===== src/rtl/lcd_reader.sv =====
// Read-side HD44780 bus sequencer: a single data read (RS=1) or a busy-flag poll
// (RS=0) repeated until BF clears or the poll limit is reached.
module lcd_reader #(
  parameter int T_AS     = 6,
  parameter int T_PW     = 25,
  parameter int T_AH     = 2,
  parameter int T_REC    = 100,
  parameter int POLL_MAX = 4000
) (
  input  logic       clk_en,
  input  logic       rst_n,
  input  logic       start,
  input  logic       mode,
  output logic       busy,
  output logic       done,
  output logic       timeout,
  output logic [7:0] q,
  output logic       lcd_rs,
  output logic       lcd_rw,
  output logic       lcd_e,
  input  logic [7:0] lcd_d
);

  // Handshake: start is sampled only while busy=0 (including the done cycle);
  // done is a one-cycle pulse and q is valid whenever done is high.

  typedef enum logic [2:0] {IDLE, SETUP, EHIGH, HOLD, RECOVER} state_t;

  localparam logic [15:0] AS_LAST   = 16'(T_AS - 1);
  localparam logic [15:0] PW_LAST   = 16'(T_PW - 1);
  localparam logic [15:0] AH_LAST   = 16'(T_AH - 1);
  localparam logic [15:0] REC_LAST  = 16'(T_REC - 1);
  localparam logic [15:0] POLL_LAST = 16'(POLL_MAX - 1);

  state_t      state, state_nxt;
  logic [15:0] cnt, cnt_nxt;
  logic [15:0] poll_cnt, poll_nxt;
  logic        mode_q, mode_nxt;
  logic [7:0]  q_nxt;
  logic        rs_nxt, rw_nxt, e_nxt, busy_nxt, done_nxt, timeout_nxt;

  always_comb begin
    state_nxt   = state;
    cnt_nxt     = cnt + 16'd1;
    poll_nxt    = poll_cnt;
    mode_nxt    = mode_q;
    q_nxt       = q;
    rs_nxt      = lcd_rs;
    rw_nxt      = lcd_rw;
    e_nxt       = lcd_e;
    busy_nxt    = busy;
    done_nxt    = 1'b0;
    timeout_nxt = 1'b0;
    case (state)
      IDLE: begin
        cnt_nxt  = 16'd0;
        rs_nxt   = 1'b0;
        rw_nxt   = 1'b0;
        e_nxt    = 1'b0;
        busy_nxt = 1'b0;
        if (start) begin
          mode_nxt  = mode;
          rs_nxt    = mode;
          rw_nxt    = 1'b1;
          busy_nxt  = 1'b1;
          poll_nxt  = 16'd0;
          state_nxt = SETUP;
        end
      end
      SETUP: begin
        if (cnt == AS_LAST) begin
          cnt_nxt   = 16'd0;
          e_nxt     = 1'b1;
          state_nxt = EHIGH;
        end
      end
      EHIGH: begin
        // The bus is captured only on the last E-high cycle.
        if (cnt == PW_LAST) begin
          cnt_nxt   = 16'd0;
          q_nxt     = lcd_d;
          e_nxt     = 1'b0;
          state_nxt = HOLD;
        end
      end
      HOLD: begin
        if (cnt == AH_LAST) begin
          cnt_nxt   = 16'd0;
          rs_nxt    = 1'b0;
          rw_nxt    = 1'b0;
          state_nxt = RECOVER;
        end
      end
      RECOVER: begin
        if (cnt == REC_LAST) begin
          cnt_nxt = 16'd0;
          if (mode_q || !q[7]) begin
            done_nxt  = 1'b1;
            busy_nxt  = 1'b0;
            state_nxt = IDLE;
          end else if (poll_cnt == POLL_LAST) begin
            done_nxt    = 1'b1;
            timeout_nxt = 1'b1;
            busy_nxt    = 1'b0;
            state_nxt   = IDLE;
          end else begin
            poll_nxt  = poll_cnt + 16'd1;
            rs_nxt    = 1'b0;
            rw_nxt    = 1'b1;
            state_nxt = SETUP;
          end
        end
      end
      default: begin
        state_nxt = IDLE;
        cnt_nxt   = 16'd0;
        rs_nxt    = 1'b0;
        rw_nxt    = 1'b0;
        e_nxt     = 1'b0;
        busy_nxt  = 1'b0;
      end
    endcase
  end

  always_ff @(posedge clk_en) begin
    if (!rst_n) begin
      state    <= IDLE;
      cnt      <= 16'd0;
      poll_cnt <= 16'd0;
      mode_q   <= 1'b0;
      q        <= 8'h00;
      lcd_rs   <= 1'b0;
      lcd_rw   <= 1'b0;
      lcd_e    <= 1'b0;
      busy     <= 1'b0;
      done     <= 1'b0;
      timeout  <= 1'b0;
    end else begin
      state    <= state_nxt;
      cnt      <= cnt_nxt;
      poll_cnt <= poll_nxt;
      mode_q   <= mode_nxt;
      q        <= q_nxt;
      lcd_rs   <= rs_nxt;
      lcd_rw   <= rw_nxt;
      lcd_e    <= e_nxt;
      busy     <= busy_nxt;
      done     <= done_nxt;
      timeout  <= timeout_nxt;
    end
  end

endmodule


===== config.mk =====
export PLATFORM = asap7
export DESIGN_NAME = lcd_reader
export DESIGN_NICKNAME = d
export VERILOG_FILES = /design/src/rtl/lcd_reader.sv
export SDC_FILE = /design/constraint.sdc
export NUM_CORES = 1
export LEC_CHECK = 0
export BUFFER_PORTS_ARGS = -buffer_cell BUFx2_ASAP7_75t_R
export CAP_MARGIN = 15
export CORE_AREA = 1 1 9.6 9.8
export CORNER = TC
export CTS_BUF_LIST = BUFx8_ASAP7_75t_R BUFx16f_ASAP7_75t_R
export DETAILED_ROUTE_END_ITERATION = 16
export DIE_AREA = 0 0 10.6 10.8
export PLACE_DENSITY_LB_ADDON = 0.2
export SLEW_MARGIN = 30
export SYNTH_ARGS = -nofsm -noshare
export SYNTH_HDL_FRONTEND = slang
export SYNTH_SLANG_ARGS = --single-unit

===== constraint.sdc =====
# times in ps, capacitances in fF
create_clock -name clk_en -period 300 [get_ports clk_en]
set_input_delay 60 -clock clk_en [delete_from_list [all_inputs] [get_ports clk_en]]
set_output_delay 60 -clock clk_en [all_outputs]
set_load 5 [all_outputs]

**Yosys cells after proc, flatten, opt, wreduce, memory -nomap -nowiden**

Index checks and enable logic that the tools add are counted.

- $add $sub $neg: 2
- $mul: 0
- Divide/modulo/power cells: 0
- $lt $le $gt $ge: 0
- Equality and inequality tests: 17
- Shift-type cells: 0
- Muxes and demuxes: 38
- Bitwise gates (word level): 6
- Reduce and logical (&&, ||, !) cells: 16

Operators with widths:

| operator | number |
|---|---|
| $mux 16 | 8 |
| $pmux 16 s4 | 1 |
| $add 16x1->16 const B | 2 |
| $pmux 16 s2 | 1 |
| $mux 1 | 18 |
| $eq 16x1->1 const B | 1 |
| $eq 16x12->1 const B | 1 |
| $eq 16x3->1 const B | 1 |
| $eq 16x5->1 const B | 1 |
| $eq 16x7->1 const B | 1 |
| $mux 3 | 5 |
| $pmux 3 s5 | 1 |
| $reduce_and 5->1 | 3 |
| $ne 2x2->1 const B | 7 |
| $reduce_and 3->1 | 3 |
| $pmux 1 s4 | 2 |
| $eq 3x2->1 const B | 2 |
| $not 1->1 | 6 |
| $pmux 1 s3 | 2 |
| $reduce_and 2->1 | 2 |
| $reduce_or 2->1 | 2 |
| $reduce_or 4->1 | 1 |
| $eq 3x1->1 const B | 1 |
| $eq 3x3->1 const B | 1 |
| 6 further kinds | 6 |

- Register bits after elaboration: 50
- Bits in latches: 0
- RAM bits: 0
- Memory bits (read-only): 0
- Bits of input ports: 12
- Output and inout port bits: 14
- Logic and storage cells: 90
- Memories kept: 0

**Logic depth before layout (Yosys ltp)**

Gate-level depths: netlist (run 1).

- Depth in word-level cells: 5
- Depth in mapped cells: 9
- Depth with buffers taken out: 6

**Worst setup path after synthesis (run 1)**

Ideal clock, no wire load.

- Path type: register to register
- Start point: register poll_cnt[1]
- End point: register poll_cnt[11]
- Setup time: 21.6 ps
- Arrival time: 307.7 ps
- Data required time: 278.4 ps
- Path slack: -29.3 ps
- Cell stages (with the launch flop): 9
- Path buffers: 2
- Clock period less this slack: 329.3 ps
- Cell sequence: DFFHQNx1 -> OR3x1 -> OR5x1 -> OAI21x1 -> AO22x2 -> BUFx6f -> NAND2x2 -> BUFx12f -> OAI21x1

- Longest elaborated chain between the ends: 5
- Elaborated cells between the ends (all ways): 8
- Those cells by class: add/sub: 1; eq/ne: 2; mux: 4; reduce/logical: 1

Ends and longest elaborated chain:

| item | RTL line | RTL |
|---|---|---|
| from (decl) | 37 | `logic [15:0] poll_cnt, poll_nxt;` |
| from (signal assigned) | 141 | `poll_cnt <= poll_nxt;` |
| $add 16x1->16 | 107 | `poll_nxt = poll_cnt + 16'd1;` |
| $mux 16 | 101 | `end else if (poll_cnt == POLL_LAST) begin` |
| $mux 16 | 97 | `if (mode_q \|\| !q[7]) begin` |
| $mux 16 | 95 | `if (cnt == REC_LAST) begin` |
| $pmux 16 s2 | 54 | `case (state)` |

Several ways; a longest one is shown, not always the timed one. The select of a mux whose other input is x is not followed.
A chain may end at the register's enable or synchronous reset.

**Worst setup path in the final report (run 1)**

- Start point: register cnt[4]
- End point: register poll_cnt[12]

- Longest elaborated chain between the ends: 3

Ends and longest elaborated chain:

| item | RTL line | RTL |
|---|---|---|
| from (decl) | 36 | `logic [15:0] cnt, cnt_nxt;` |
| from (signal assigned) | 140 | `cnt <= cnt_nxt;` |
| $eq 16x7->1 | 95 |  |
| $ne 2x2->1 (no line) | n/a |  |
| $reduce_and 5->1 (no line) | n/a |  |

No other way between the ends.

==> metrics.csv, run 1 <==
stage,metric,value,unit
status,status,completed,
worst_setup_path,reg2reg start,cnt[4],
floorplan,die area,114,sq um
place,Placer Congestion,0.565,
worst_setup_path,RR Endpoint,poll_cnt[12],
drt,uppermost routed layer,M5,
sta,Final period util,96.8,%
clock_network,Worst-Skew Late Latency,49,ps
drt,WL M4,38,um
worst_setup_path,Setup crit start kind,flop,
hold_path,Hold Path Origin,rst_n,
cells_and_area,"commonest non-fill, non-tap cell in the layout",DFFHQNx1,
clock_network,total CTS buffers,5,
worst_setup_path,crit path DAT,328,ps
cells_and_area,final instance area,45.5,sq um
synthesis,ys async rst share,0,%
synthesis,"Avg Cell Area, Syn",0.126,sq um
sta,Fmax achieved,3.44,GHz
drt,Vias,2743,
synthesis,Main synth FF type,DFFHQNx1,
cells_and_area,most frequent cells in the layout,"50 x DFFHQNx1, 36 x BUFx3, 26 x INVx1, 26 x AO21x1, 25 x BUFx2",
sta,RSZ-0062 raised after global routing,false,
worst_setup_path,CP top delay family,simple AND/OR/NAND/NOR gates,
sta,Period minus WS final,290,ps
sta,final setup fails,0,
global_route,total gr overflow,0,
clock_network,Clk Tree Root Cell,BUFx8,
floorplan,Die Wd,10.6,um
power_and_ir_drop,worst vdd ir,3.15,mV
hold_path,Worst Hold End,poll_cnt[15],
cells_and_area,Finished Layout Cells,425,
global_route,GRT Total Usage,7.35,%
power_and_ir_drop,Power Density,11200,nW/um^2
worst_setup_path,CP Cell Sequence,BUFx3 > AND4x1 > AND3x2 > NAND3x1 > AO22x2 > BUFx3 > OAI21x1 > AND3x2,
worst_setup_path,Crit-path slowest cell,DFFHQNx1,
hold_path,Hold WC Path Type,primary input to flop,
sta,Slew Limit Fails,0,
synthesis,sequential element share of the synthesized area,37.8,%
drt,WL/cell,1.53,um
place,dpl hpwl,507,um
floorplan,Die Ht,10.8,um
place,# port buffers,25,
drt,Final ANT Viol Nets,0,
global_route,vias in the first global route,2729,
global_route,largest net degree at the start of global routing,19,
clock_network,TritonCTS clock tree,done,
worst_setup_path,crit-path max FO,4,
global_route,first-pass GRT wire length,1110,um
sta,Final Hold Viols,0,
synthesis,Syn Inst Count,306,
drt,DR iter-0 viols,107,
worst_setup_path,"Req. time, crit path",338,ps
sta,Slew @ Worst Pin,67.0,ps
drt,DRT M2 WL,266,um
clock_network,H-tree depth,2,
sta,Rel. slew slack,79.1,%
clock_network,# clock sinks,50,
drt,vias per std cell,6.45,
worst_setup_path,CP endpoint kind,flop,
floorplan,row count,32,
clock_network,Clock Pin Slew Worst Setup and Hold Paths,18,ps
synthesis,Yosys cell types,31,
drt,drt total wl,651,um
worst_setup_path,worst reg-to-reg path cell count,8,
cells_and_area,n_diodes,0,
power_and_ir_drop,LEAKAGE,47.4,nW
worst_setup_path,Reg2Reg Setup Slack,10,ps
synthesis,Yosys reg bits,50,
synthesis,syn_nets,318,
place,Placed Instances,416,
synthesis,mapped cell area,38.6,sq um
cells_and_area,share of layout cells above drive strength 1,37.7,%
drt,iteration count of the initial detailed-routing pass,2,
worst_setup_path,critical path class,flop to flop,
worst_setup_path,CP peak stage delay,60,ps
drt,# DRC,0,
job,max-cap viol count,0,
place,Placed Instance Area,43.9,sq um
sta,Layout Skew,2.67,ps
cells_and_area,Final Net Count,372,
cells_and_area,"Area growth, synth to finish",17.7,%
worst_setup_path,Worst Path Buf+Inv,2,
floorplan,# IOs,26,
hold_path,worst hold stages,2,
synthesis,Synth Warn #,1,
sta,setup_tns,0,ps
drt,M3 Wirelength,322,um
floorplan,CORE AREA,73.7,sq um
floorplan,Initial Util,52.4,%
clock_network,Clock Path Buffers,2,
-- where the power goes --
part	internal, mW	switching, mW	total, mW
Sequential	0.213	0.00861	0.222
Combinational	0.0574	0.0740	0.131
Clock	0.0915	0.0658	0.157
Total	0.362	0.148	0.511
-- logic make-up (layout without fill, tap and decap cells) --
family	Yosys count	after routing	synth area share [%]
AND/OR/NAND/NOR	135	135	32.4
XOR/XNOR	6	6	2.49
buffers and inverters	40	95	6.65
flip-flops	50	50	37.8
AO/OA/AOI/OAI	75	75	20.7
-- synthesized netlist by cell type, types with 5 or more instances --
cell type | instances | share of area (%)
AO21x1 | 26 | 5.9
OR2x2 | 19 | 4.3
OR3x1 | 17 | 3.9
AND4x1 | 10 | 2.6
AOI21x1 | 5 | 1.5
DFFHQNx1 | 50 | 38
INVx1 | 26 | 2.9
XOR2x2 | 5 | 2.1
AND2x2 | 15 | 3.4
NAND2x1 | 24 | 5.4
BUFx2 | 10 | 1.9
AND3x1 | 20 | 4.5
OA21x2 | 13 | 3.4
OR4x1 | 7 | 1.9
OA211x2 | 8 | 2.4
NOR2x1 | 14 | 3.2
OAI21x1 | 18 | 5.4
-- per-stage QoR --
stage	utilization (%)	power [mW]	hold slack, ps	worst slack [ps]
floorplan	-	0.342	57.4	-22.3
global placement	59.6	0.361	68.4	8.84
detailed placement	59.6	0.361	68.9	2.95
CTS	61.5	0.513	40.7	6.41
global route	61.7	0.525	40.2	0.861
finish	61.7	0.511	40.5	9.58
-- worst reg2reg max path: stages (launching register included) --
cell,delay (ps)
DFFHQNx1,60
BUFx3,25
AND4x1,34
AND3x2,36
NAND3x1,17
AO22x2,39
BUFx3,26
OAI21x1,13
AND3x2,29
-- state kept, by name (all words and copies together) (netlist names) --
| name | count |
|---|---|
| mode_q | 1 |
| busy | 1 |
| lcd_rw | 1 |
| cnt | 16 |
| lcd_rs | 1 |
| lcd_e | 1 |
| q | 8 |
| done | 1 |
| poll_cnt | 16 |
| timeout | 1 |
| state | 3 |
-- timing repair --
action | 4_1_cts | 5_1_grt
hold buffers | 0 | 0
setup endpoints to repair | 0 | 2
hold endpoints to repair | 0 | 0
gates resized for setup | 0 | 1
setup buffers | 0 | 1
-- worst max-delay path by stage --
| stage | startpoint | to | slack (ps) | cells after the start |
|---|---|---|---|---|
| after floorplan | poll_cnt[1] | poll_cnt[11] | -22 | 8 |
| final | cnt[4] | poll_cnt[12] | 10 | 8 |
| after global routing | cnt[4] | poll_cnt[12] | 0.9 | 8 |
| after detailed placement | cnt[4] | poll_cnt[12] | 3 | 8 |
| after global placement | cnt[4] | poll_cnt[12] | 9 | 8 |
| after CTS | cnt[4] | poll_cnt[12] | 6 | 8 |
-- final cells by class --
class	instances	area, sq um
flip-flops and latches	50	14.6
clock inverters	1	0.0583
inverters	26	1.14
well taps	64	1.87
repair buffers	61	4.97
multi-input cells	216	21.5
fillers	408	28.3
clock buffers	7	1.37
-- per-layer routing --
layer / vias to the layer above / track usage, %
M1: 1160 / -
M2: 1467 / 16.0
M3: 91 / 15.5
M4: 25 / 1.78
M5: 0 / 2.38
M6: 0 / 0
M7: - / 0
Power figures use the tool's default switching activity.
==> run 2, diff against run 1 <==
- CORE_AREA: 1 1 9.6 9.8 -> 1 1 10.1 9.4
- CTS_CLUSTER_SIZE: default -> 24
- DIE_AREA: 0 0 10.6 10.8 -> 0 0 11.1 10.4
- PLACE_DENSITY: default -> 0.75
- PLACE_DENSITY_LB_ADDON: 0.2 -> default
==> run 2 against run 1 <==
Routed wire length shrank 2.9%. Die area increased by 0.84%. Via count fell by 0.77%. Sequential share of layout area rose by 0.31 points. Worst setup slack got worse by 4.4 ps. Clock power decreased by 13%. First-iteration DRC count is 8.4% lower. Global-route usage is 0.53 points lower. Clock skew increased by 0.55 ps. Critical path depth decreased by 1. Combinational power fell by 4%. Core utilization is 0.40 points lower. Largest cell class unchanged.
==> metrics.csv, run 2 (same netlist as run 1, synthesis figures left out) <==
stage,metric,value,unit
place,Placer Congestion,0.546,
sta,Slew @ Worst Pin,70.5,ps
floorplan,# IOs,26,
sta,setup_tns,0,ps
sta,Rel. slew slack,78.0,%
sta,Slew Limit Fails,0,
drt,vias per std cell,6.48,
drt,drt total wl,632,um
place,dpl hpwl,478,um
global_route,GRT Total Usage,6.82,%
worst_setup_path,RR Endpoint,poll_cnt[2],
worst_setup_path,reg2reg start,poll_cnt[1],
floorplan,Initial Util,52.5,%
cells_and_area,"commonest non-fill, non-tap cell in the layout",DFFHQNx1,
clock_network,Clk Tree Root Cell,BUFx8,
sta,Final period util,98.3,%
clock_network,Hold Buf Count CTS,0,
global_route,largest net degree at the start of global routing,25,
drt,Final ANT Viol Nets,0,
place,# port buffers,25,
floorplan,Die Wd,11.1,um
power_and_ir_drop,worst vdd ir,3.47,mV
hold_path,Hold Path Origin,lcd_d[4],
clock_network,H-tree depth,2,
cells_and_area,Layout fillers,406,
job,max-cap viol count,0,
worst_setup_path,crit path DAT,338,ps
worst_setup_path,Setup crit start kind,flop,
cells_and_area,"Area growth, synth to finish",16.6,%
drt,# DRC,0,
worst_setup_path,"Req. time, crit path",343,ps
worst_setup_path,worst reg-to-reg path cell count,7,
floorplan,die area,115,sq um
floorplan,CORE AREA,73.5,sq um
cells_and_area,Final Net Count,371,
drt,WL M4,42,um
sta,final setup fails,0,
sta,Fmax achieved,3.39,GHz
status,status,completed,
worst_setup_path,critical path class,flop to flop,
hold_path,worst hold stages,2,
cells_and_area,final instance area,45.0,sq um
clock_network,Worst-Skew Late Latency,50,ps
drt,WL/cell,1.50,um
sta,Final Hold Viols,0,
floorplan,row count,30,
clock_network,TritonCTS clock tree,done,
place,Setup WS pre-CTS,5.87,ps
drt,Vias,2722,
global_route,vias in the first global route,2545,
floorplan,Die Ht,10.4,um
power_and_ir_drop,Power Density,10800,nW/um^2
worst_setup_path,CP endpoint kind,flop,
drt,M3 Wirelength,312,um
worst_setup_path,Reg2Reg Setup Slack,5,ps
hold_path,Hold WC Path Type,primary input to flop,
cells_and_area,Regs by FF count,"cnt x16, poll_cnt x16, q x8",
global_route,first-pass GRT wire length,1060,um
cells_and_area,"Core Util, Final",61.3,%
cells_and_area,share of layout cells above drive strength 1,37.5,%
drt,iteration count of the initial detailed-routing pass,4,
sta,Period minus WS final,295,ps
drt,DR iter-0 viols,98,
sta,setup ws final,5.18,ps
clock_network,total CTS buffers,5,
worst_setup_path,crit-path max FO,11,
clock_network,Clock Pin Slew Worst Setup and Hold Paths,19,ps
sta,Layout Skew,3.22,ps
global_route,total gr overflow,0,
sta,RSZ-0062 raised after global routing,true,
hold_path,Worst Hold End,q[4],
cells_and_area,most frequent cells in the layout,"50 x DFFHQNx1, 35 x BUFx3, 26 x INVx1, 26 x AO21x1, 25 x BUFx2",
power_and_ir_drop,LEAKAGE,47.1,nW
place,Placed Instance Area,43.6,sq um
cells_and_area,n_diodes,0,
clock_network,# clock sinks,50,
clock_network,Clock Path Buffers,2,
drt,DRT M2 WL,257,um
## run 2: cell types whose count changed in the layout (fill, tap and decap cells not counted)
cell,before,now
INVx3,0,2
BUFx16f,1,0
INVx2,1,0
BUFx3,36,35
## run 2: per-layer routing
metal	up-vias	global-route usage, %	share of wire, %
M1	1158	-	-
M2	1443	15.6	41
M3	97	13.8	49
M4	24	2.09	6.6
M5	0	1.59	3.0
M6	0	0	0
M7	-	0	0
## run 2: worst max-delay path, stage by stage (launching register included)
cell	delay, ps
DFFHQNx1	62
OR3x1	37
OR5x1	61
OAI21x1	21
BUFx3	27
AO211x2	41
AO21x1	27
OAI21x1	11
## run 2: per-stage QoR
| stage | hold slack, ps | total power [mW] | instances |
|---|---|---|---|
| 4_1_cts | 41.4 | 0.486 | 417 |
| 3_5_place_dp | 67.6 | 0.355 | 409 |
| 3_3_place_gp | 68.3 | 0.354 | 409 |
| 6_report | 41.3 | 0.484 | 420 |
| 5_1_grt | 39.9 | 0.498 | 420 |
| 2_1_floorplan | 57.4 | 0.342 | 306 |
## run 2: power breakdown
group / switching, mW / internal [mW]
combinational: 0.0741 / 0.0520
sequential: 0.00812 / 0.213
clock: 0.0660 / 0.0708
## run 2: final cells by class
class	count	area [sq um]	area share [%]
Multi-Input combinational cell	216	21.5	47.7
Sequential cell	50	14.6	32.4
Timing Repair Buffer	60	4.88	10.8
Tap cell	60	1.75	3.89
Inverter	26	1.14	2.53
Clock buffer	6	1.05	2.33
Clock inverter	2	0.146	0.324
## run 2: timing repair
item,4_1_cts,5_1_grt
setup buffers,0,3
gates resized for setup,0,1
endpoints found under the setup margin,0,12
## run 2: how the worst max path moves through the flow
stage                      from            to  slack, ps  cells past startpoint
floorplan           poll_cnt[1]  poll_cnt[11]        -22                      8
global placement    poll_cnt[1]  poll_cnt[10]          5                      7
detailed placement       cnt[4]  poll_cnt[12]          6                      8
CTS                 poll_cnt[1]  poll_cnt[10]          1                      7
global route        poll_cnt[1]   poll_cnt[2]         -4                      7
finish              poll_cnt[1]   poll_cnt[2]          5                      7
==> run 3, diff against run 2 <==
- CORE_AREA: 1 1 10.1 9.4 -> 1.5 1.5 10.6 9.9
- DIE_AREA: 0 0 11.1 10.4 -> 0 0 12.1 11.4
==> run 3 against run 2 <==
Sequential power hardly changed. Critical path depth is 1 lower. Design area is 0.62% higher. Cell count is 0.48% higher. Routed wire length is 4.0% higher. Combinational power is 4% higher. First-iteration DRC count stayed put. Sequential share of layout area is 0.20 points lower. Critical path type unchanged.
==> metrics.csv, run 3 (same netlist as run 1, synthesis figures left out) <==
stage,metric,value,unit
status,status,completed,
global_route,vias in the first global route,2613,
job,max-cap viol count,0,
place,# port buffers,25,
sta,Fmax achieved,3.41,GHz
clock_network,total CTS buffers,5,
global_route,GRT Total Usage,5.82,%
drt,vias per std cell,6.59,
cells_and_area,"commonest non-fill, non-tap cell in the layout",DFFHQNx1,
clock_network,Clock Pin Slew Worst Setup and Hold Paths,18,ps
global_route,first-pass GRT wire length,1110,um
worst_setup_path,CP Cell Sequence,OR4x1 > OR5x1 > OAI21x1 > AO22x2 > NAND2x2 > OAI21x1,
drt,# DRC,0,
floorplan,row count,30,
place,Placed Instance Area,43.8,sq um
cells_and_area,"Area growth, synth to finish",17.3,%
sta,Final period util,97.9,%
worst_setup_path,Crit-path slowest cell,DFFHQNx1,
drt,Final ANT Viol Nets,0,
sta,Rel. slew slack,78.9,%
place,Placer Congestion,0.543,
worst_setup_path,Worst Path Buf+Inv,0,
clock_network,Clk Tree Root Cell,BUFx8,
worst_setup_path,crit path DAT,328,ps
drt,DR iter-0 viols,98,
power_and_ir_drop,worst vdd ir,4.47,mV
drt,WL/cell,1.56,um
floorplan,Die Ht,11.4,um
drt,drt total wl,657,um
floorplan,die area,138,sq um
worst_setup_path,CP top delay family,simple AND/OR/NAND/NOR gates,
clock_network,TritonCTS clock tree,done,
global_route,total gr overflow,0,
sta,final hold slack,41.8,ps
sta,Slew @ Worst Pin,67.4,ps
clock_network,# clock sinks,50,
clock_network,Clock Path Buffers,2,
power_and_ir_drop,Power Density,11000,nW/um^2
hold_path,Hold Path Origin,lcd_d[7],
clock_network,Hold Buf Count CTS,0,
worst_setup_path,"Top cell by count, worst path",OAI21x1,
sta,Slew Limit Fails,0,
drt,Vias,2782,
drt,iteration count of the initial detailed-routing pass,4,
sta,setup ws final,6.41,ps
clock_network,Worst-Skew Late Latency,51,ps
sta,Period minus WS final,294,ps
cells_and_area,Regs by FF count,"cnt x16, poll_cnt x16, q x8",
floorplan,Die Wd,12.1,um
hold_path,Hold WC Path Type,primary input to flop,
clock_network,H-tree depth,2,
cells_and_area,Final Net Count,373,
cells_and_area,final instance area,45.3,sq um
sta,Final Hold Viols,0,
worst_setup_path,CP startpoint,poll_cnt[8],
floorplan,# IOs,26,
clock_network,Post-CTS Setup Inserts,0,
worst_setup_path,Setup crit start kind,flop,
clock_network,post-CTS sizing,0,
sta,final setup fails,0,
place,dpl hpwl,506,um
cells_and_area,most frequent cells in the layout,"50 x DFFHQNx1, 37 x BUFx3, 27 x INVx1",
floorplan,Initial Util,52.5,%
worst_setup_path,CP peak stage delay,60,ps
worst_setup_path,CP endpoint kind,flop,
power_and_ir_drop,Final Power,0.497,mW
worst_setup_path,critical path class,flop to flop,
worst_setup_path,crit-path max FO,11,
place,Setup WS pre-CTS,-1.73,ps
worst_setup_path,"Req. time, crit path",335,ps
power_and_ir_drop,LEAKAGE,47.6,nW
global_route,largest net degree at the start of global routing,25,
sta,Layout Skew,4.34,ps
cells_and_area,"Core Util, Final",61.6,%
cells_and_area,share of layout cells above drive strength 1,37.3,%
worst_setup_path,reg2reg start,poll_cnt[8],
cells_and_area,Layout fillers,393,
floorplan,CORE AREA,73.5,sq um
cells_and_area,n_diodes,0,
[run 3: changes by cell type in the layout (fill, tap and decap cells not counted)]
cell | before | now
AND3x1 | 19 | 20
INVx3 | 2 | 1
INVx1 | 26 | 27
BUFx8 | 6 | 5
BUFx16f | 0 | 1
AND3x2 | 2 | 1
BUFx3 | 35 | 37
[run 3: worst paths after layout]
path	to	slack, ps	cells after the start
worst min-delay path	q[7]	42	2
worst min register to register	lcd_rw	67	2
worst max-delay path	poll_cnt[4]	6	6
worst max register to register	poll_cnt[4]	6	6
[run 3: area by class of cell]
cell class                 count  area (sq um)  share of cell area, %
clock inverter                 2         0.117                  0.257
multi-input combinational    216          21.5                   47.4
tap                           60          1.75                   3.86
timing repair buffer          62          5.06                   11.2
clock buffer                   6          1.20                   2.64
inverter                      26          1.14                   2.51
sequential                    50          14.6                   32.2
[run 3: power breakdown]
part	internal (mW)	leakage, nW	switching, mW
combinational	0.0537	34.8	0.0769
sequential	0.213	11.0	0.00622
clock	0.0816	1.81	0.0656
total	0.348	47.6	0.149
[run 3: per-stage QoR]
stage | TNS, ps | instances
after global placement | 0 | 412
after detailed placement | -9.97 | 412
after CTS | 0 | 420
after global routing | -3.32 | 422
final | 0 | 422
after floorplan | -289 | 306
[run 3: per-layer routing]
metal / GRT usage, % / wire length (um) / vias up
M6: 0 / 0 / 0
M7: 0 / 0 / -
M4: 1.42 / 40 / 27
M3: 11.8 / 315 / 102
M5: 2.15 / 31 / 0
M2: 12.9 / 270 / 1491
M1: - / - / 1162
